This design was run with a modified .lib file in place of the original IHP SG13G2 PDK's. Gate delays, capacitances and power were changed (see the excerpt below), so these are not the results of the original IHP SG13G2. The PDK's .lef, .gds and wire RC files are unchanged.

File: config.mk
export PLATFORM = ihp-sg13g2
export DESIGN_NAME = imm_decode_buffer
export DESIGN_NICKNAME = d
export VERILOG_FILES = /design/src/rtl/imm_decode_buffer.sv
export SDC_FILE = /design/constraint.sdc
export NUM_CORES = 1
export LEC_CHECK = 0
export BUFFER_PORTS_ARGS = -buffer_cell sg13g2_buf_1
export CAP_MARGIN = 0
export CELL_PAD_IN_SITES_DETAIL_PLACEMENT = 1
export CELL_PAD_IN_SITES_GLOBAL_PLACEMENT = 1
export CORE_UTILIZATION = 41
export CTS_CLUSTER_SIZE = 7
export DETAILED_ROUTE_END_ITERATION = 10
export LIB_FILES = /design/modified/sg13g2_stdcell_typ_1p20V_25C.lib
export PLACE_DENSITY_LB_ADDON = 0.2
export SKIP_LAST_GASP = 1
export SYNTH_ARGS = -nofsm -noshare
export SYNTH_HDL_FRONTEND = slang
export SYNTH_SLANG_ARGS = --single-unit
File: constraint.sdc
create_clock -name clk -period 2.3 [get_ports clk]
set_input_delay 0.46 -clock clk [delete_from_list [all_inputs] [get_ports clk]]
set_output_delay 0.46 -clock clk [all_outputs]
set_load 0.01 [all_outputs]
File: src/rtl/imm_decode_buffer.sv
// imm_decode_buffer: decode-side pipeline buffer ahead of the sign extender.
// Accepts instructions over valid/ready, classifies each by LEGv8 format,
// extracts and extends the immediate, and holds results in a 2-entry skid
// buffer (main entry drives the outputs, skid entry absorbs one stall).
// Optional feature: define IMM_SHIFT_EN to shift B/CB immediates left by 2
// (byte offsets instead of word offsets).
module imm_decode_buffer #(
    parameter int INSTR_WIDTH = 32,
    parameter int DATA_WIDTH  = 64
) (
    input  logic                   clk,
    input  logic                   reset,
    input  logic                   flush,
    input  logic                   in_valid,
    output logic                   in_ready,
    input  logic [INSTR_WIDTH-1:0] in_instr,
    input  logic [DATA_WIDTH-1:0]  in_pc,
    output logic                   out_valid,
    input  logic                   out_ready,
    output logic [INSTR_WIDTH-1:0] out_instr,
    output logic [DATA_WIDTH-1:0]  out_pc,
    output logic [DATA_WIDTH-1:0]  out_imm,
    output logic [2:0]             out_fmt
);

    typedef enum logic [2:0] {
        FMT_R  = 3'd0,
        FMT_I  = 3'd1,
        FMT_D  = 3'd2,
        FMT_CB = 3'd3,
        FMT_B  = 3'd4
    } fmt_e;

    typedef struct packed {
        logic [INSTR_WIDTH-1:0] instr;
        logic [DATA_WIDTH-1:0]  pc;
        logic [DATA_WIDTH-1:0]  imm;
        fmt_e                   fmt;
    } entry_t;

    entry_t main_q;
    entry_t skid_q;
    entry_t in_entry;
    logic   main_valid;
    logic   skid_valid;

    logic [DATA_WIDTH-1:0] b_ext;
    logic [DATA_WIDTH-1:0] cb_ext;
    logic [DATA_WIDTH-1:0] b_imm;
    logic [DATA_WIDTH-1:0] cb_imm;
    fmt_e                  dec_fmt;
    logic [DATA_WIDTH-1:0] dec_imm;

    logic accept;
    logic main_free;
    logic main_valid_nxt;
    logic skid_valid_nxt;

    // Branch offsets are word offsets; the optional shift turns them into byte offsets.
    assign b_ext  = {{(DATA_WIDTH-26){in_instr[25]}}, in_instr[25:0]};
    assign cb_ext = {{(DATA_WIDTH-19){in_instr[23]}}, in_instr[23:5]};
`ifdef IMM_SHIFT_EN
    assign b_imm  = {b_ext[DATA_WIDTH-3:0], 2'b00};
    assign cb_imm = {cb_ext[DATA_WIDTH-3:0], 2'b00};
`else
    assign b_imm  = b_ext;
    assign cb_imm = cb_ext;
`endif

    // First-match format classification and immediate extraction.
    always_comb begin
        // NOTE: defaults first so every path assigns both outputs and no latch is inferred.
        dec_fmt = FMT_R;
        dec_imm = {{(DATA_WIDTH-6){1'b0}}, in_instr[15:10]};
        if (in_instr[30:26] == 5'b00101) begin
            dec_fmt = FMT_B;
            dec_imm = b_imm;
        end else if (in_instr[30:25] == 6'b011010 || in_instr[31:24] == 8'h54) begin
            dec_fmt = FMT_CB;
            dec_imm = cb_imm;
        end else if (in_instr[28:24] == 5'b10001) begin
            dec_fmt = FMT_I;
            dec_imm = {{(DATA_WIDTH-12){1'b0}}, in_instr[21:10]};
        end else if (in_instr[27] && !in_instr[25]) begin
            dec_fmt = FMT_D;
            dec_imm = {{(DATA_WIDTH-9){in_instr[20]}}, in_instr[20:12]};
        end
    end

    assign in_entry = '{instr: in_instr, pc: in_pc, imm: dec_imm, fmt: dec_fmt};

    // Handshake bookkeeping: main can take new data when empty or drained this cycle.
    always_comb begin
        accept    = in_valid && in_ready;
        main_free = !main_valid || out_ready;
        if (main_free) begin
            main_valid_nxt = skid_valid || accept;
            skid_valid_nxt = skid_valid && accept;
        end else begin
            main_valid_nxt = 1'b1;
            skid_valid_nxt = skid_valid || accept;
        end
    end

    // Valid bits, registered in_ready and main entry; flush overrides accept/consume.
    always_ff @(posedge clk or posedge reset) begin
        if (reset) begin
            // NOTE: non-blocking assignments for all state so every flop samples pre-edge values.
            main_valid <= 1'b0;
            skid_valid <= 1'b0;
            in_ready   <= 1'b1;
            main_q     <= '0;
        end else if (flush) begin
            main_valid <= 1'b0;
            skid_valid <= 1'b0;
            in_ready   <= 1'b1;
        end else begin
            main_valid <= main_valid_nxt;
            skid_valid <= skid_valid_nxt;
            in_ready   <= !skid_valid_nxt;
            if (main_free) begin
                if (skid_valid) begin
                    main_q <= skid_q;
                end else if (accept) begin
                    main_q <= in_entry;
                end
            end
        end
    end

    // Skid payload: loaded whenever an accepted entry cannot go straight to main.
    always_ff @(posedge clk) begin
        // NOTE: skid payload has no reset; it is never observed unless skid_valid is set.
        if (!flush && accept && (skid_valid || !main_free)) begin
            skid_q <= in_entry;
        end
    end

    assign out_valid = main_valid;
    assign out_instr = main_q.instr;
    assign out_pc    = main_q.pc;
    assign out_imm   = main_q.imm;
    assign out_fmt   = main_q.fmt;

endmodule

File: ihp-sg13g2_excerpts/config.mk
# Excerpt of ihp-sg13g2/config.mk
# A value set with ?= is a default, which the design's own settings replace.
export DONT_USE_CELLS += \
sg13g2_lgcp_1 \
sg13g2_sighold \
sg13g2_slgcp_1 \
sg13g2_dfrbp_2
export IO_PLACER_V ?= Metal2
export IO_PLACER_H ?= Metal3
export MIN_ROUTING_LAYER    ?= Metal2
export MAX_ROUTING_LAYER    ?= Metal5
File: ihp-sg13g2_excerpts/tech.lef
# Excerpt of ihp-sg13g2/lef/sg13g2_tech.lef
LAYER Metal1
  TYPE ROUTING ;
  DIRECTION HORIZONTAL ;
  PITCH 0.42 ;
  WIDTH 0.16 ;
END Metal1
LAYER Metal2
  TYPE ROUTING ;
  DIRECTION VERTICAL ;
  PITCH 0.48 ;
  WIDTH 0.20 ;
END Metal2
LAYER Metal3
  TYPE ROUTING ;
  DIRECTION HORIZONTAL ;
  PITCH 0.42 ;
  WIDTH 0.20 ;
END Metal3
LAYER Metal4
  TYPE ROUTING ;
  DIRECTION VERTICAL ;
  PITCH 0.48 ;
  WIDTH 0.20 ;
END Metal4
LAYER Metal5
  TYPE ROUTING ;
  DIRECTION HORIZONTAL ;
  PITCH 0.42 ;
  WIDTH 0.20 ;
END Metal5
# Excerpt of ihp-sg13g2/lef/sg13g2_stdcell.lef
SITE CoreSite
  CLASS CORE ;
  SIZE 0.48 BY 3.78 ;
END CoreSite
File: ihp-sg13g2_excerpts/setRC.tcl
# Excerpt of ihp-sg13g2/setRC.tcl
# kohm/um and pF/um, for estimates until the routed wires are extracted.
set_layer_rc -layer Metal2 -resistance 2.53519E-03 -capacitance 1.69121E-04
set_layer_rc -layer Metal3 -resistance 1.54329E-03 -capacitance 1.82832E-04
set_layer_rc -layer Metal4 -resistance 6.31424E-04 -capacitance 1.66454E-04
set_layer_rc -layer Metal5 -resistance 6.84051E-04 -capacitance 8.57431E-05
set_wire_rc -signal -resistance 2.07259E-03 -capacitance 1.73072E-04
set_wire_rc -clock -resistance 2.48603E-03 -capacitance 1.44812E-04
File: ihp-sg13g2_excerpts/modified/cells.lib
/* modified .lib: these are not the original PDK's values */
/* An excerpt, not the whole library; the values are the modified ones that the flow read. Cells:
   for some kinds of gate, the type with the most instances after synthesis of run 1. It also covers
   part of the worst setup path after layout of run 1. Some of that path's arcs have their delay
   table, with only the index points near the path's slews and loads. Of an arc's conditions, only
   those that set its delay on the path are kept. Further tables are examples, with their first few
   index points only. Everything else is left out. */
/* /design/modified/sg13g2_stdcell_typ_1p20V_25C.lib (modified) */
library (sg13g2_stdcell_typ_1p20V_25C) {
  delay_model : table_lookup;
  capacitive_load_unit (1,pf);
  leakage_power_unit : "1pW";
  time_unit : "1ns";
  voltage_unit : "1V";
  input_threshold_pct_fall : 50;
  input_threshold_pct_rise : 50;
  nom_voltage : 1.2;
  output_threshold_pct_fall : 50;
  output_threshold_pct_rise : 50;
  slew_lower_threshold_pct_fall : 20;
  slew_lower_threshold_pct_rise : 20;
  slew_upper_threshold_pct_fall : 80;
  slew_upper_threshold_pct_rise : 80;
  power_lut_template (POWER_7x7ds1) {
    variable_1 : input_transition_time;
    variable_2 : total_output_net_capacitance;
  }
  lu_table_template (TIMING_DELAY_7x7ds1) {
    variable_1 : input_net_transition;
    variable_2 : total_output_net_capacitance;
  }
  power_lut_template (passive_POWER_7x1ds1) {
    variable_1 : input_transition_time;
  }
  cell (sg13g2_a21oi_1) {
    area : 9.072;
    cell_leakage_power : 195.756;
    pin (Y) {
      direction : "output";
      function : "!((A1*A2)+B1)";
      max_capacitance : 0.3;
      internal_power () {
        related_pin : "B1";
        rise_power (POWER_7x7ds1) {
          index_1 ("0.0186, 0.0966");
          index_2 ("0.001, 0.0234, 0.039");
          values ( \
            "0.00319693, 0.00383479, 0.00377594", \
            "0.00311219, 0.00348001, 0.00354848" \
          );
        }
      }
    }
    pin (A1) {
      direction : "input";
      capacitance : 0.00313448;
    }
    pin (A2) {
      direction : "input";
      capacitance : 0.00317147;
    }
    pin (B1) {
      direction : "input";
      capacitance : 0.00299342;
    }
  }
  cell (sg13g2_a221oi_1) {
    area : 14.5152;
    pin (Y) {
      direction : "output";
      function : "!((A1*A2)+(B1*B2)+C1)";
      max_capacitance : 0.3;
      timing () {
        related_pin : "A2";
        timing_sense : negative_unate;
        timing_type : combinational;
        when : "(A1 * !B1 * !B2 * !C1)";
        cell_fall (TIMING_DELAY_7x7ds1) {
          index_1 ("0.0966, 0.174");
          index_2 ("0.001, 0.0234");
          values ( \
            "0.0627593, 0.136789", \
            "0.0795725, 0.160513" \
          );
        }
      }
    }
    pin (A1) {
      direction : "input";
      capacitance : 0.00308521;
    }
    pin (A2) {
      direction : "input";
      capacitance : 0.00312257;
    }
    pin (B1) {
      direction : "input";
      capacitance : 0.00304151;
    }
    pin (B2) {
      direction : "input";
      capacitance : 0.00314141;
    }
    pin (C1) {
      direction : "input";
      capacitance : 0.00297014;
    }
  }
  cell (sg13g2_and2_1) {
    area : 9.072;
    cell_leakage_power : 206.415;
    pin (X) {
      direction : "output";
      function : "(A*B)";
      max_capacitance : 0.3;
      timing () {
        related_pin : "A";
        timing_sense : positive_unate;
        timing_type : combinational;
        cell_rise (TIMING_DELAY_7x7ds1) {
          index_1 ("0.0186, 0.0966");
          index_2 ("0.001, 0.0234, 0.039");
          values ( \
            "0.0643086, 0.13103, 0.173421", \
            "0.0955326, 0.163198, 0.205516" \
          );
        }
      }
    }
    pin (A) {
      direction : "input";
      capacitance : 0.00358501;
    }
    pin (B) {
      direction : "input";
      capacitance : 0.00357593;
    }
  }
  cell (sg13g2_buf_1) {
    area : 7.2576;
    cell_leakage_power : 271.38;
    pin (X) {
      direction : "output";
      function : "A";
      max_capacitance : 0.3;
      timing () {
        related_pin : "A";
        timing_sense : positive_unate;
        timing_type : combinational;
        cell_rise (TIMING_DELAY_7x7ds1) {
          index_1 ("0.0186, 0.0966, 0.174, 0.3294");
          index_2 ("0.0234, 0.039");
          values ( \
            "0.0714953, 0.0985124", \
            "0.0925214, 0.119582", \
            "0.105883, 0.132893", \
            "0.125676, 0.152635" \
          );
        }
      }
    }
    pin (A) {
      direction : "input";
      capacitance : 0.0024671;
    }
  }
  cell (sg13g2_dfrbpq_1) {
    area : 48.9888;
    cell_leakage_power : 862.772;
    pin (Q) {
      direction : "output";
      function : "IQ";
      max_capacitance : 0.3;
      timing () {
        related_pin : "CLK";
        timing_sense : non_unate;
        timing_type : rising_edge;
        cell_rise (TIMING_DELAY_7x7ds1) {
          index_1 ("0.0186, 0.0966, 0.174");
          index_2 ("0.001, 0.0234, 0.039");
          values ( \
            "0.0969134, 0.137365, 0.164221", \
            "0.120207, 0.161015, 0.187943", \
            "0.136122, 0.176855, 0.203776" \
          );
        }
      }
    }
    pin (CLK) {
      direction : "input";
      capacitance : 0.0034621;
      internal_power () {
        rise_power (passive_POWER_7x1ds1) {
          index_1 ("0.0186, 0.0966, 0.174");
          values ( \
            "0.0146922, 0.0141785, 0.0142136" \
          );
        }
      }
    }
    pin (D) {
      direction : "input";
      capacitance : 0.00177452;
    }
    pin (RESET_B) {
      direction : "input";
      capacitance : 0.00635832;
    }
    ff (IQ,IQN) {
      clear : "RESET_B'";
      clocked_on : "CLK";
      next_state : "D";
    }
  }
  cell (sg13g2_inv_1) {
    area : 5.4432;
    cell_leakage_power : 86.3144;
    pin (Y) {
      direction : "output";
      function : "!(A)";
      max_capacitance : 0.3;
      timing () {
        related_pin : "A";
        timing_sense : negative_unate;
        timing_type : combinational;
        cell_rise (TIMING_DELAY_7x7ds1) {
          index_1 ("0.0186, 0.0966");
          index_2 ("0.001, 0.0234, 0.039");
          values ( \
            "0.0123388, 0.0509381, 0.0768822", \
            "0.0239, 0.0764274, 0.103405" \
          );
        }
      }
    }
    pin (A) {
      direction : "input";
      capacitance : 0.00424383;
    }
  }
  cell (sg13g2_mux2_1) {
    area : 18.144;
    cell_leakage_power : 438.483;
    pin (X) {
      direction : "output";
      function : "(!S*A0)+(S*A1)";
      max_capacitance : 0.3;
      timing () {
        related_pin : "A0";
        timing_sense : positive_unate;
        timing_type : combinational;
        cell_rise (TIMING_DELAY_7x7ds1) {
          index_1 ("0.0186, 0.0966, 0.174");
          index_2 ("0.001, 0.0234, 0.039");
          values ( \
            "0.0466575, 0.0883638, 0.114579", \
            "0.0676308, 0.109534, 0.135806", \
            "0.081903, 0.124333, 0.15069" \
          );
        }
      }
      internal_power () {
        related_pin : "S";
        rise_power (POWER_7x7ds1) {
          index_1 ("0.0186, 0.0966");
          index_2 ("0.001, 0.0234, 0.039");
          values ( \
            "0.0130705, 0.0136186, 0.0136582", \
            "0.012939, 0.0134593, 0.0135434" \
          );
        }
      }
    }
    pin (A0) {
      direction : "input";
      capacitance : 0.0030308;
    }
    pin (A1) {
      direction : "input";
      capacitance : 0.00314422;
    }
    pin (S) {
      direction : "input";
      capacitance : 0.00550484;
    }
  }
  cell (sg13g2_nand2_1) {
    area : 7.2576;
    cell_leakage_power : 148.679;
    pin (Y) {
      direction : "output";
      function : "!(A*B)";
      max_capacitance : 0.3;
    }
    pin (A) {
      direction : "input";
      capacitance : 0.00320338;
    }
    pin (B) {
      direction : "input";
      capacitance : 0.00330571;
    }
  }
  cell (sg13g2_nand2_2) {
    area : 10.8864;
    pin (Y) {
      direction : "output";
      function : "!(A*B)";
      max_capacitance : 0.6;
      timing () {
        related_pin : "B";
        timing_sense : negative_unate;
        timing_type : combinational;
        cell_rise (TIMING_DELAY_7x7ds1) {
          index_1 ("0.174, 0.3294, 0.6408");
          index_2 ("0.001, 0.0468");
          values ( \
            "0.0575274, 0.157963", \
            "0.0730005, 0.208971", \
            "0.0912708, 0.283136" \
          );
        }
      }
    }
    pin (A) {
      direction : "input";
      capacitance : 0.0062067;
    }
    pin (B) {
      direction : "input";
      capacitance : 0.00634157;
    }
  }
  cell (sg13g2_nor2_1) {
    area : 7.2576;
    cell_leakage_power : 116.922;
    pin (Y) {
      direction : "output";
      function : "!(A+B)";
      max_capacitance : 0.3;
    }
    pin (A) {
      direction : "input";
      capacitance : 0.00343597;
    }
    pin (B) {
      direction : "input";
      capacitance : 0.00329854;
    }
  }
  cell (sg13g2_nor2b_2) {
    area : 12.7008;
    pin (Y) {
      direction : "output";
      function : "!(A+!B_N)";
      max_capacitance : 0.6;
      timing () {
        related_pin : "B_N";
        timing_sense : positive_unate;
        timing_type : combinational;
        cell_rise (TIMING_DELAY_7x7ds1) {
          index_1 ("0.0186, 0.0966");
          index_2 ("0.001, 0.0468");
          values ( \
            "0.0801284, 0.218262", \
            "0.118916, 0.25717" \
          );
        }
      }
    }
    pin (A) {
      direction : "input";
      capacitance : 0.00640896;
    }
    pin (B_N) {
      direction : "input";
      capacitance : 0.00302893;
    }
  }
  cell (sg13g2_o21ai_1) {
    area : 9.072;
    cell_leakage_power : 316.6;
    pin (Y) {
      direction : "output";
      function : "!((A1+A2)*B1)";
      max_capacitance : 0.3;
      timing () {
        related_pin : "A1";
        timing_sense : negative_unate;
        timing_type : combinational;
        cell_rise (TIMING_DELAY_7x7ds1) {
          index_1 ("0.0966, 0.174");
          index_2 ("0.001, 0.0234");
          values ( \
            "0.0581625, 0.15618", \
            "0.0694692, 0.173097" \
          );
        }
      }
    }
    pin (A1) {
      direction : "input";
      capacitance : 0.00495618;
    }
    pin (A2) {
      direction : "input";
      capacitance : 0.00491068;
    }
    pin (B1) {
      direction : "input";
      capacitance : 0.00471816;
    }
  }
  cell (sg13g2_or3_1) {
    area : 12.7008;
    cell_leakage_power : 165.815;
    pin (X) {
      direction : "output";
      function : "(A+B+C)";
      max_capacitance : 0.3;
      timing () {
        related_pin : "A";
        timing_sense : positive_unate;
        timing_type : combinational;
        cell_rise (TIMING_DELAY_7x7ds1) {
          index_1 ("0.0186, 0.0966, 0.174");
          index_2 ("0.001, 0.0234, 0.039");
          values ( \
            "0.0522907, 0.10708, 0.142485", \
            "0.085408, 0.140516, 0.175889", \
            "0.107924, 0.163916, 0.199258" \
          );
        }
      }
    }
    pin (A) {
      direction : "input";
      capacitance : 0.00285365;
    }
    pin (B) {
      direction : "input";
      capacitance : 0.00278039;
    }
    pin (C) {
      direction : "input";
      capacitance : 0.00264339;
    }
  }
  cell (sg13g2_tiehi) {
    area : 7.2576;
    cell_leakage_power : 78.3892;
    pin (L_HI) {
      direction : "output";
      function : "1";
    }
  }
}
The following results are with the modified .lib, not the original.
# The excerpt's cells in the synthesized netlist of run 1
[synth_cells_by_type]
columns = ["cell", "count", "area_um2"]
rows = [
  ["dfrbpq_1", 253, 12394.2],
  ["a21oi_1", 215, 1950.5],
  ["mux2_1", 103, 1868.8],
  ["and2_1", 99, 898.1],
  ["nor2_1", 99, 718.5],
  ["buf_1", 81, 587.9],
  ["o21ai_1", 60, 544.3],
  ["inv_1", 37, 201.4],
  ["nand2_1", 35, 254.0],
  ["a221oi_1", 27, 391.9],
  ["nor2b_2", 4, 50.8],
  ["nand2_2", 2, 21.8],
  ["or3_1", 1, 12.7],
  ["tiehi", 1, 7.3],
  ["other types (15)", 121, 1278.7],
  ["all cells", 1138, 21180.9],
]

# Cell delays on the worst setup path of the routed design of run 1
# Extracted parasitics: loads include the wires, and delays are computed at the effective capacitance, not at the whole load.
[layout_path_start]
path_kind = "input -> register"
port_arrival_ns = 0.4600
[layout_path_arcs]
columns = ["cell", "arc", "edge_in_out", "input_wire_delay_ns", "in_slew_ns", "output_load_pF", "cell_delay_ns"]
rows = [
  ["buf_1", "A to X", "rise to rise", 0.0001, 0.0001, 0.0256, 0.0701],
  ["nor2b_2", "B_N to Y", "rise to rise", 0.0003, 0.0683, 0.0261, 0.1803],
  ["nand4_1", "A to Y", "rise to fall", 0.0004, 0.1290, 0.0322, 0.3316],
  ["nand2_2", "B to Y", "fall to rise", 0.0009, 0.3519, 0.0338, 0.1744],
  ["buf_1", "A to X", "rise to rise", 0.0002, 0.1388, 0.0329, 0.1160],
  ["buf_1", "A to X", "rise to rise", 0.0004, 0.0869, 0.0384, 0.1154],
  ["a221oi_1", "A2 to Y", "rise to fall", 0.0010, 0.1004, 0.0156, 0.1119],
  ["o21ai_1", "A1 to Y", "fall to rise", 0.0003, 0.1070, 0.0080, 0.0905],
]
[layout_path_end]
arrival_time_ns = 1.6536
t_required_ns = 2.3984
path_slack_ns = 0.7448

The following results are with the modified .lib, not the original.
==> results of run 1 <==
-- metrics by stage --
stage,worst slack [ps],cells,cell area (um2),total power (uW),utilization [%]
after floorplan,172,1262,22100,10900,-
after global placement,712,1543,24000,11400,47.4
after detailed placement,605,1543,24000,11500,47.4
after CTS,803,1594,26000,15600,51.6
after global routing,682,1594,26000,16000,51.6
final,745,1594,26000,15500,51.6
-- per-layer routing --
| metal | part of all wire (%) | track usage, % |
|---|---|---|
| Metal2 | 54 | 22.5 |
| Metal3 | 45 | 14.9 |
| Metal4 | 1.1 | 0.0188 |
| Metal5 | 0 | 0 |
-- state kept, by name (all words and copies together), names as in the netlist --
name / cells
skid_valid: 1
skid_q: 125
out_instr: 32
out_imm: 26
out_pc: 64
in_ready: 1
out_fmt: 3
out_valid: 1
-- worst min-delay path: stages, from the launching register on --
cell and delay [ps]:
dfrbpq_1 100, inv_1 20, a221oi_1 40
-- cell usage in the layout, fill, tap and decap left out, types with 3 or more instances in the layout --
cell        n
mux2_1    103
buf_2       3
buf_16     41
and4_1      3
buf_1     407
nand2b_1    4
dfrbpq_1  253
tiehi     125
inv_1      37
a21o_1      3
nor3_1     17
nor2b_1    14
nor2b_2     4
o21ai_1    60
a22oi_1    11
a21oi_1   215
a221oi_1   27
nand2_1    35
and3_1     10
and2_1     99
nand4_1     5
nor2_1     99
buf_8       9
-- final timing paths --
check	from	to	slack, ps	cells past startpoint
max in group asynchronous	reset	out_instr[25]	1280	5
worst max register to register	skid_valid	skid_q[126]	1030	8
worst min-delay path	out_imm[21]	out_imm[21]	180	2
worst min register to register	out_imm[21]	out_imm[21]	180	2
worst max-delay path	in_instr[26]	skid_q[17]	740	8
min in group asynchronous	reset	out_pc[47]	510	2
-- final cells by class --
cell class              count  share of cell area [%]
tie cells                 125                    3.48
clock buffers              51                    8.01
flip-flops and latches    253                    47.6
multi-input cells         717                    28.7
repair buffers            410                    11.4
inverters                  38                   0.801
-- Yosys cell counts (5+ instances only) --
| cell type | count | area [um2] |
|---|---|---|
| a21oi_1 | 215 | 1950 |
| a221oi_1 | 27 | 392 |
| a22oi_1 | 11 | 119 |
| and2_1 | 99 | 898 |
| and3_1 | 10 | 127 |
| buf_1 | 81 | 588 |
| buf_2 | 39 | 354 |
| buf_4 | 6 | 87.1 |
| dfrbpq_1 | 253 | 12400 |
| inv_1 | 37 | 201 |
| mux2_1 | 103 | 1870 |
| nand2_1 | 35 | 254 |
| nand4_1 | 5 | 54.4 |
| nor2_1 | 99 | 719 |
| nor2b_1 | 14 | 127 |
| nor3_1 | 17 | 154 |
| o21ai_1 | 60 | 544 |
-- power by group through the flow --
stage	clock, uW	combinational, uW	sequential, uW
4_1_cts	4120	1590	9900
5_1_grt	4290	1740	9970
6_report	4070	1560	9890
3_3_place_gp	0	1540	9900
3_5_place_dp	0	1570	9930
2_1_floorplan	0	973	9940
-- cells by family after synthesis --
group,count (synthesis)
mux,103
buf+inv,167
simple gates,296
compound gates,318
flops,253
other cells,1
==> out/qor.yml, run 1 <==
route:
  wl_metal2_um: 25900
  wl_metal4_um: 525
  drt-vias-per-instance: 5.69
  post_drt_wl_per_cell_um: 30.2
  ant_nets: 0
  wl_metal3_um: 21700
  drt_pass1_iterations: 4
  vias: 9076
  wl_um: 48100
  drc_errors: 0
  drt-initial-drc-count: 348
final_layout:
  n_antenna_cell: 0
  drive_above_1_share_pct: 4.08
  ff_latch_area_mm2: 0.0124
  area_growth_pct: 23.0
  nNetsFinal: 1692
  fillers: 3320
  multi_input_area_mm2: 0.00747
pwr:
  p_comb_share_pct: 10.0
  leakagePower_uw: 2.30
  p_int_uw: 12800
  seqPwrFrac_pct: 63.7
  switchingPower_uw: 2690
  p_clk_share_pct: 26.2
  power_density_mw_per_mm2: 596
  ir_drop_mv: 5.83
  switching_share_pct: 17.3
worst_setup_path:
  slowest_stage: "nand4_1"
  critPathRequiredTime_ps: 2400
  crit_chain: "buf_1 > nor2b_2 > nand4_1 > nand2_2 > buf_1 > buf_1 > a221oi_1 > o21ai_1"
  path_max_fanout: 8
  criticalPathCategory: "input pin to register"
  crit_top_cell: "buf_1"
  endpoint_kind: "register"
  path_buf_inv: 3
  start_kind: "input pin"
  arrival_ps: 1650
  critical_path.top_delay_family: "simple AND/OR/NAND/NOR gates"
  slowest_delay_ps: 330
sta:
  min_period_ps: 1560
  drv_slew: 0
  hold_viol_final: 0
  finalSetupViolations: 0
  timing.hold.ws_ps: 185
  finClkSkew_ps: 5.48
  rsz0062_at_grt: "no"
  finalSetupTns_ps: 0
  drv_fanout: 0
  layout_worst_path_cycle_share_pct: 67.6
  fmax_mhz: 643
  maxSlewHeadroom_pct: 85.5
  worst_pin_slew_ps: 363
yosys:
  synth_compound_area_share_pct: 14.5
  synth_area_mm2: 0.0212
  ys.warnings.count: 1
  synth_comb_area_leader: "compound AO/OA/AOI/OAI gates"
  syn-instance-count: 1138
  yosys.area_share.simple_pct: 11.9
  avgSynthCellArea_um2: 18.6
  synthMuxAreaShare_pct: 8.82
  synth_top_flop_cell: "dfrbpq_1"
  ys_types: 29
  yosys_register_bits: 253
  ys_seq_area_share_pct: 58.5
  synthXorXnorAreaFrac_pct: 0
global_route:
  grt_usage_pct: 9.18
  grt_max_degree: 9
  grt_pass1_wl_um: 74000
  overflow: 0
  antenna_found_initial: 0
  grt_pass1_vias: 10218
clock_network:
  cts_made_buffers: 46
  cts.htree.levels: 3
  path_clk_slew_ps: 10
  cts_setup_buffers: 0
  clockBufferDepth: 3
  post_cts_resized: 0
  cts_hold_buf: 0
  clk_latency_ps: 180
  cts-root-buf: "buf_8"
  cts_tree: "done"
  cts_num_sinks: 253
floorplan:
  start_util_pct: 41.9
  fp.dieH_um: 262
  die_w_um: 262
  ios: 266
  coreArea_mm2: 0.0505
  rows: 59
  nWellTaps: 0
  dieArea_mm2: 0.0688
flow_run:
  drv_cap: 0
placement:
  dp_hpwl_um: 38000
  place_congestion: 0.517
  port_buffers: 265
hold_path:
  worst_hold_path_type: "register to register"
outcome:
  status: "finished clean"
(Power assumes the default switching activity.)
==> run 2, diff against run 1 <==
Settings changed: CORE_UTILIZATION 41 to 40.
Clock period 2.3 ns to 1.3 ns, I/O delays scaled along.
The following results are with the modified .lib, not the original.
==> out/qor.yml, run 2 (same netlist as run 1, synthesis figures left out) <==
outcome:
  status: "finished clean"
sta:
  rsz0062_at_grt: "no"
  layout_worst_path_cycle_share_pct: 79.4
  finClkSkew_ps: 6.52  # +1.04 ps
  worst_pin_slew_ps: 332  # -31.4 ps
  drv_fanout: 0  # unchanged
  maxSlewHeadroom_pct: 86.8  # +1.3 points
  fin_ws_ps: 268  # -477 ps
  min_period_ps: 1030
  fmax_mhz: 969
  finalSetupTns_ps: 0  # unchanged
  finalSetupViolations: 0  # unchanged
  drv_slew: 0  # unchanged
  hold_viol_final: 0  # unchanged
clock_network:
  cts_tree: "done"
  clockBufferDepth: 3  # unchanged
  cts.htree.levels: 3  # unchanged
  cts_made_buffers: 46  # unchanged
  cts_setup_buffers: 0  # unchanged
  cts_num_sinks: 253  # unchanged
  path_clk_slew_ps: 20  # about the same
  clk_latency_ps: 180  # about the same
  post_cts_resized: 0  # unchanged
  cts_hold_buf: 0  # unchanged
  cts-root-buf: "buf_8"
pwr:
  switching_share_pct: 17.4  # +0.14 points
  p_total_uw: 27500  # +77%
  p_int_uw: 22700  # +77%
  seqPwrFrac_pct: 63.6  # about the same
  leakagePower_uw: 2.42  # +5.3%
  ir_drop_mv: 19.3  # +230%
  switchingPower_uw: 4800  # +79%
  p_clk_share_pct: 26.3  # about the same
  p_comb_share_pct: 10.1  # about the same
  power_density_mw_per_mm2: 1050  # +76%
worst_setup_path:
  endpoint_kind: "register"
  arrival_ps: 1130  # -520 ps
  start_kind: "input pin"
  critical_path.top_delay_family: "simple AND/OR/NAND/NOR gates"
  path_max_fanout: 5  # -3
  crit_chain: "buf_1 > nor2b_2 > nand4_1 > nand2_2 > buf_1 > mux2_1 > a221oi_1"
  slowest_delay_ps: 210  # -120 ps
  criticalPathCategory: "input pin to register"
  crit_top_cell: "buf_1"
  slowest_stage: "nand4_1"
  critPathRequiredTime_ps: 1400  # -1000 ps
  path_buf_inv: 2  # -1
flow_run:
  drv_cap: 0  # unchanged
final_layout:
  n_antenna_cell: 0  # unchanged
  nNetsFinal: 1701  # +0.53%
  area_growth_pct: 23.7
  final_cells: 1603  # +0.56%
  final_common_cell: "buf_1"
  regMostFlops: "skid_q"
  drive_above_1_share_pct: 5.30  # +1.2 points
  layout_common_cells: "397 x buf_1, 253 x dfrbpq_1, 215 x a21oi_1, 125 x tiehi, 103 x mux2_1"
  largest_reg_flops: 125  # unchanged
  final_cell_area_mm2: 0.0262  # +0.55%
  fillers: 3437  # +3.5%
route:
  drt_pass1_iterations: 4  # unchanged
  drt-initial-drc-count: 355  # +2.0%
  post_drt_wl_per_cell_um: 30.5  # +1.1%
  wl_um: 48900  # +1.6%
  wl_metal2_um: 26400  # +1.9%
  wl_metal4_um: 584  # +11%
  drc_errors: 0  # unchanged
  drt-vias-per-instance: 5.74  # +0.74%
  vias: 9195  # +1.3%
  ant_nets: 0  # unchanged
  wl_metal3_um: 21900  # +1.1%
global_route:
  overflow: 0  # unchanged
  grt_max_degree: 9  # unchanged
  grt_pass1_vias: 10180  # -0.37%
  grt_usage_pct: 9.07  # -0.12 points
  antenna_found_initial: 0  # unchanged
  grt_pass1_wl_um: 74100  # +0.11%
floorplan:
  die_w_um: 265  # +1.1%
  fp.dieH_um: 265  # +1.1%
  nWellTaps: 0  # unchanged
  start_util_pct: 40.7  # -1.2 points
  dieArea_mm2: 0.0703  # +2.2%
  ios: 266  # unchanged
  coreArea_mm2: 0.0520  # +3.0%
  rows: 60  # +1.7%
placement:
  dp_slack_ps: 115  # -490 ps
  place_congestion: 0.515  # -0.29%
  port_buffers: 265  # unchanged
  dp_hpwl_um: 38600  # +1.6%
  placed_area_mm2: 0.0241  # +0.60%
  dp.cells: 1552  # +0.58%
hold_path:
  worst_hold_path_type: "register to register"
-- run 2: cell count changes in the layout (fill, tap and decap cells not counted), sizes merged --
cell / change
buf: +9
-- run 2: per-stage QoR --
stage                     hold WS (ps)  util [%]
after global routing               171      50.3
final                              184      50.3
after CTS                          172      50.3
after global placement             179      46.3
after detailed placement           183      46.3
after floorplan                    173         -
-- run 2: path summary, 6_finish.rpt --
| kind | to | slack [ps] | cells after the start | from |
|---|---|---|---|---|
| max | out_imm[1] | 270 | 7 | in_instr[26] |
| min | skid_q[24] | 180 | 2 | skid_q[24] |
| max reg2reg | skid_q[130] | 280 | 6 | out_valid |
| min reg2reg | skid_q[24] | 180 | 2 | skid_q[24] |
| max in group asynchronous | out_imm[5] | 690 | 4 | reset |
| min in group asynchronous | out_pc[46] | 270 | 2 | reset |
-- run 2: final cells by class --
cell class,instances,area (um2),share of cell area (%)
Sequential cell,253,12400,47.3
Timing Repair Buffer,419,3120,11.9
Inverter,38,210,0.804
Multi-Input combinational cell,717,7470,28.5
Clock buffer,51,2090,7.97
Tie cell,125,907,3.46
-- run 2: metal layers --
layer	GRT usage (%)	part of all wire (%)
Metal4	0.0245	1.2
Metal5	0	0
Metal2	22.0	54
Metal3	14.8	45
-- run 2: worst register-to-register path, stage by stage (launching register included) --
cell and delay, ps:
dfrbpq_1 120, nor2b_2 110, nor2_1 100, or3_1 250, buf_1 90, buf_1 150, mux2_1 130
-- run 2: power groups by stage --
stage	combinational, uW	clock, uW	sequential, uW
6_report	2770	7240	17500
3_5_place_dp	2800	0	17600
2_1_floorplan	1720	0	17600
3_3_place_gp	2750	0	17500
4_1_cts	2830	7320	17500
5_1_grt	3080	7630	17700
==> run 3, diff against run 2 <==
Clock period 1.3 ns to 0.85 ns, I/O delays scaled along.
The following results are with the modified .lib, not the original.
==> out/qor.yml, run 3 (same netlist as run 1, synthesis figures left out) <==
floorplan:
  ios: 266  # unchanged
  fp.dieH_um: 265  # unchanged
  coreArea_mm2: 0.0520  # unchanged
  nWellTaps: 0  # unchanged
  start_util_pct: 40.7  # unchanged
  rows: 60  # unchanged
  dieArea_mm2: 0.0703  # unchanged
  die_w_um: 265  # unchanged
clock_network:
  cts.htree.levels: 3  # unchanged
  clockBufferDepth: 3  # unchanged
  clk_latency_ps: 180  # about the same
  path_clk_slew_ps: 20  # about the same
  cts-root-buf: "buf_8"
  cts_tree: "done"
  cts_hold_buf: 0  # unchanged
  cts_made_buffers: 46  # unchanged
  cts_num_sinks: 253  # unchanged
worst_setup_path:
  r2r_setup_slack_ps: 40  # -240 ps
  critPathRequiredTime_ps: 940  # -460 ps
  reg2reg_depth: 9  # +3
  path_max_fanout: 6  # +1
  criticalPathCategory: "input pin to register"
  r2r_end: "skid_q[24]"
  arrival_ps: 900  # -230 ps
  start_kind: "input pin"
  endpoint_kind: "register"
  r2r-start: "in_ready"
pwr:
  switchingPower_uw: 7410  # +54%
  ir_drop_mv: 16.5  # -14%
  p_int_uw: 35000  # +54%
  power_density_mw_per_mm2: 1530  # +46%
  p_comb_share_pct: 10.8  # +0.7 points
  switching_share_pct: 17.5  # +0.039 points
  leakagePower_uw: 2.34  # -3.2%
  seqPwrFrac_pct: 63.2  # -0.4 points
  p_clk_share_pct: 26.1  # -0.2 points
final_layout:
  final_cells: 1707  # +6.5%
  n_antenna_cell: 0  # unchanged
  multi_input_area_mm2: 0.00755  # +1.0%
  final_common_cell: "buf_1"
  ff_latch_area_mm2: 0.0124  # about the same
  largest_reg_flops: 125  # unchanged
  fillers: 3411  # -0.76%
  final_cell_area_mm2: 0.0277  # +5.6%
  drive_above_1_share_pct: 12.2  # +6.9 points
  regMostFlops: "skid_q"
  layout_common_cells: "398 x buf_1, 249 x dfrbpq_1, 210 x a21oi_1, 125 x tiehi, 103 x mux2_1"
  area_growth_pct: 30.6
  fin_util_pct: 53.2  # +2.8 points
  nNetsFinal: 1805  # +6.1%
sta:
  fin_ws_ps: 35.4  # -232 ps
  rsz0062_at_grt: "yes"
  finalSetupViolations: 0  # unchanged
  drv_slew: 0  # unchanged
  maxSlewHeadroom_pct: 90.2  # +3.4 points
  hold_viol_final: 0  # unchanged
  min_period_ps: 815
  layout_worst_path_cycle_share_pct: 95.8
  finalSetupTns_ps: 0  # unchanged
  finClkSkew_ps: 7.00  # +0.480 ps
  fmax_mhz: 1230
  drv_fanout: 0  # unchanged
  worst_pin_slew_ps: 246  # -85.4 ps
placement:
  dp_hpwl_um: 40300  # +4.4%
  placed_area_mm2: 0.0254  # +5.2%
  place_congestion: 0.521  # +1.0%
  dp.cells: 1650  # +6.3%
  dp_slack_ps: -134  # -249 ps
  port_buffers: 265  # unchanged
route:
  wl_metal3_um: 22500  # +2.5%
  wl_metal2_um: 27700  # +5.1%
  wl_metal4_um: 593  # +1.5%
  highest_layer: "Metal4"
  post_drt_wl_per_cell_um: 29.7  # -2.5%
  drt_pass1_iterations: 4  # unchanged
  vias: 9584  # +4.2%
  drt-vias-per-instance: 5.61  # -2.1%
  wl_um: 50800  # +3.9%
  drc_errors: 0  # unchanged
  drt-initial-drc-count: 382  # +7.6%
  ant_nets: 0  # unchanged
global_route:
  grt_pass1_vias: 10693  # +5.0%
  antenna_found_initial: 0  # unchanged
  grt_pass1_wl_um: 76600  # +3.4%
  grt_usage_pct: 9.36  # +0.30 points
  grt_max_degree: 9  # unchanged
  overflow: 0  # unchanged
flow_run:
  drv_cap: 0  # unchanged
hold_path:
  hold_depth: 2  # unchanged
  hold_end: "skid_q[86]"
  hold_start: "in_pc[19]"
  worst_hold_path_type: "input pin to register"
outcome:
  status: "finished clean"
==> run 3: cell types whose count changed in the layout (fill, tap and decap cells not counted), moves of 4 or more <==
cell,delta
a21oi_1,-5
a21oi_2,+5
buf_2,+66
buf_4,+10
buf_8,+27
dfrbpq_1,-4
dfrbpq_2,+4
nor2b_1,-9
nor2b_2,+9
==> run 3: final cells by class <==
type / count / share of cell area (%)
tie: 125 / 3.28
timing repair buffer: 523 / 16.3
multi-input combinational: 717 / 27.3
sequential: 253 / 44.8
clock buffer: 51 / 7.54
inverter: 38 / 0.774
==> run 3: power by group through the flow <==
stage	Clock (uW)	Combinational [uW]	Sequential, uW
finish	11000	4560	26800
global route	11600	5050	27000
CTS	11200	4600	26800
detailed placement	0	4540	26900
global placement	0	4450	26800
floorplan	0	2630	26900
==> run 3: worst max-delay path by stage <==
stage	slack, ps	start	end
detailed placement	-130	in_instr[28]	out_imm[1]
floorplan	5	in_instr[25]	out_imm[1]
CTS	5	out_imm[62]	out_imm[41]
global route	-10	in_ready	out_pc[4]
global placement	-90	in_instr[28]	skid_q[14]
finish	40	in_instr[28]	out_imm[4]
==> run 3: what timing repair did <==
action,4_1_cts,5_1_grt
setup endpoints to repair,10,140
setup buffers,2,4
pin swaps,1,1
hold endpoints to repair,0,0
gates resized for setup,1,40
==> run 3: metrics by stage <==
| step | hold slack [ps] | power [uW] |
|---|---|---|
| floorplan | 173 | 29500 |
| global placement | 178 | 31200 |
| detailed placement | 183 | 31400 |
| CTS | 84.8 | 42600 |
| global route | 82.3 | 43700 |
| finish | 111 | 42400 |
==> run 3: routing by layer <==
metal,global-route usage (%),vias up
Metal3,15.1,82
Metal5,0,-
Metal2,23.1,4403
Metal1,-,5099
Metal4,0,0
==> run 3: critical path: stages <==
cell      delay [ps]
buf_1             70
nor2b_2          130
buf_2             60
and4_1           150
buf_2             70
o21ai_1           40
and2_1            90
a221oi_1         110
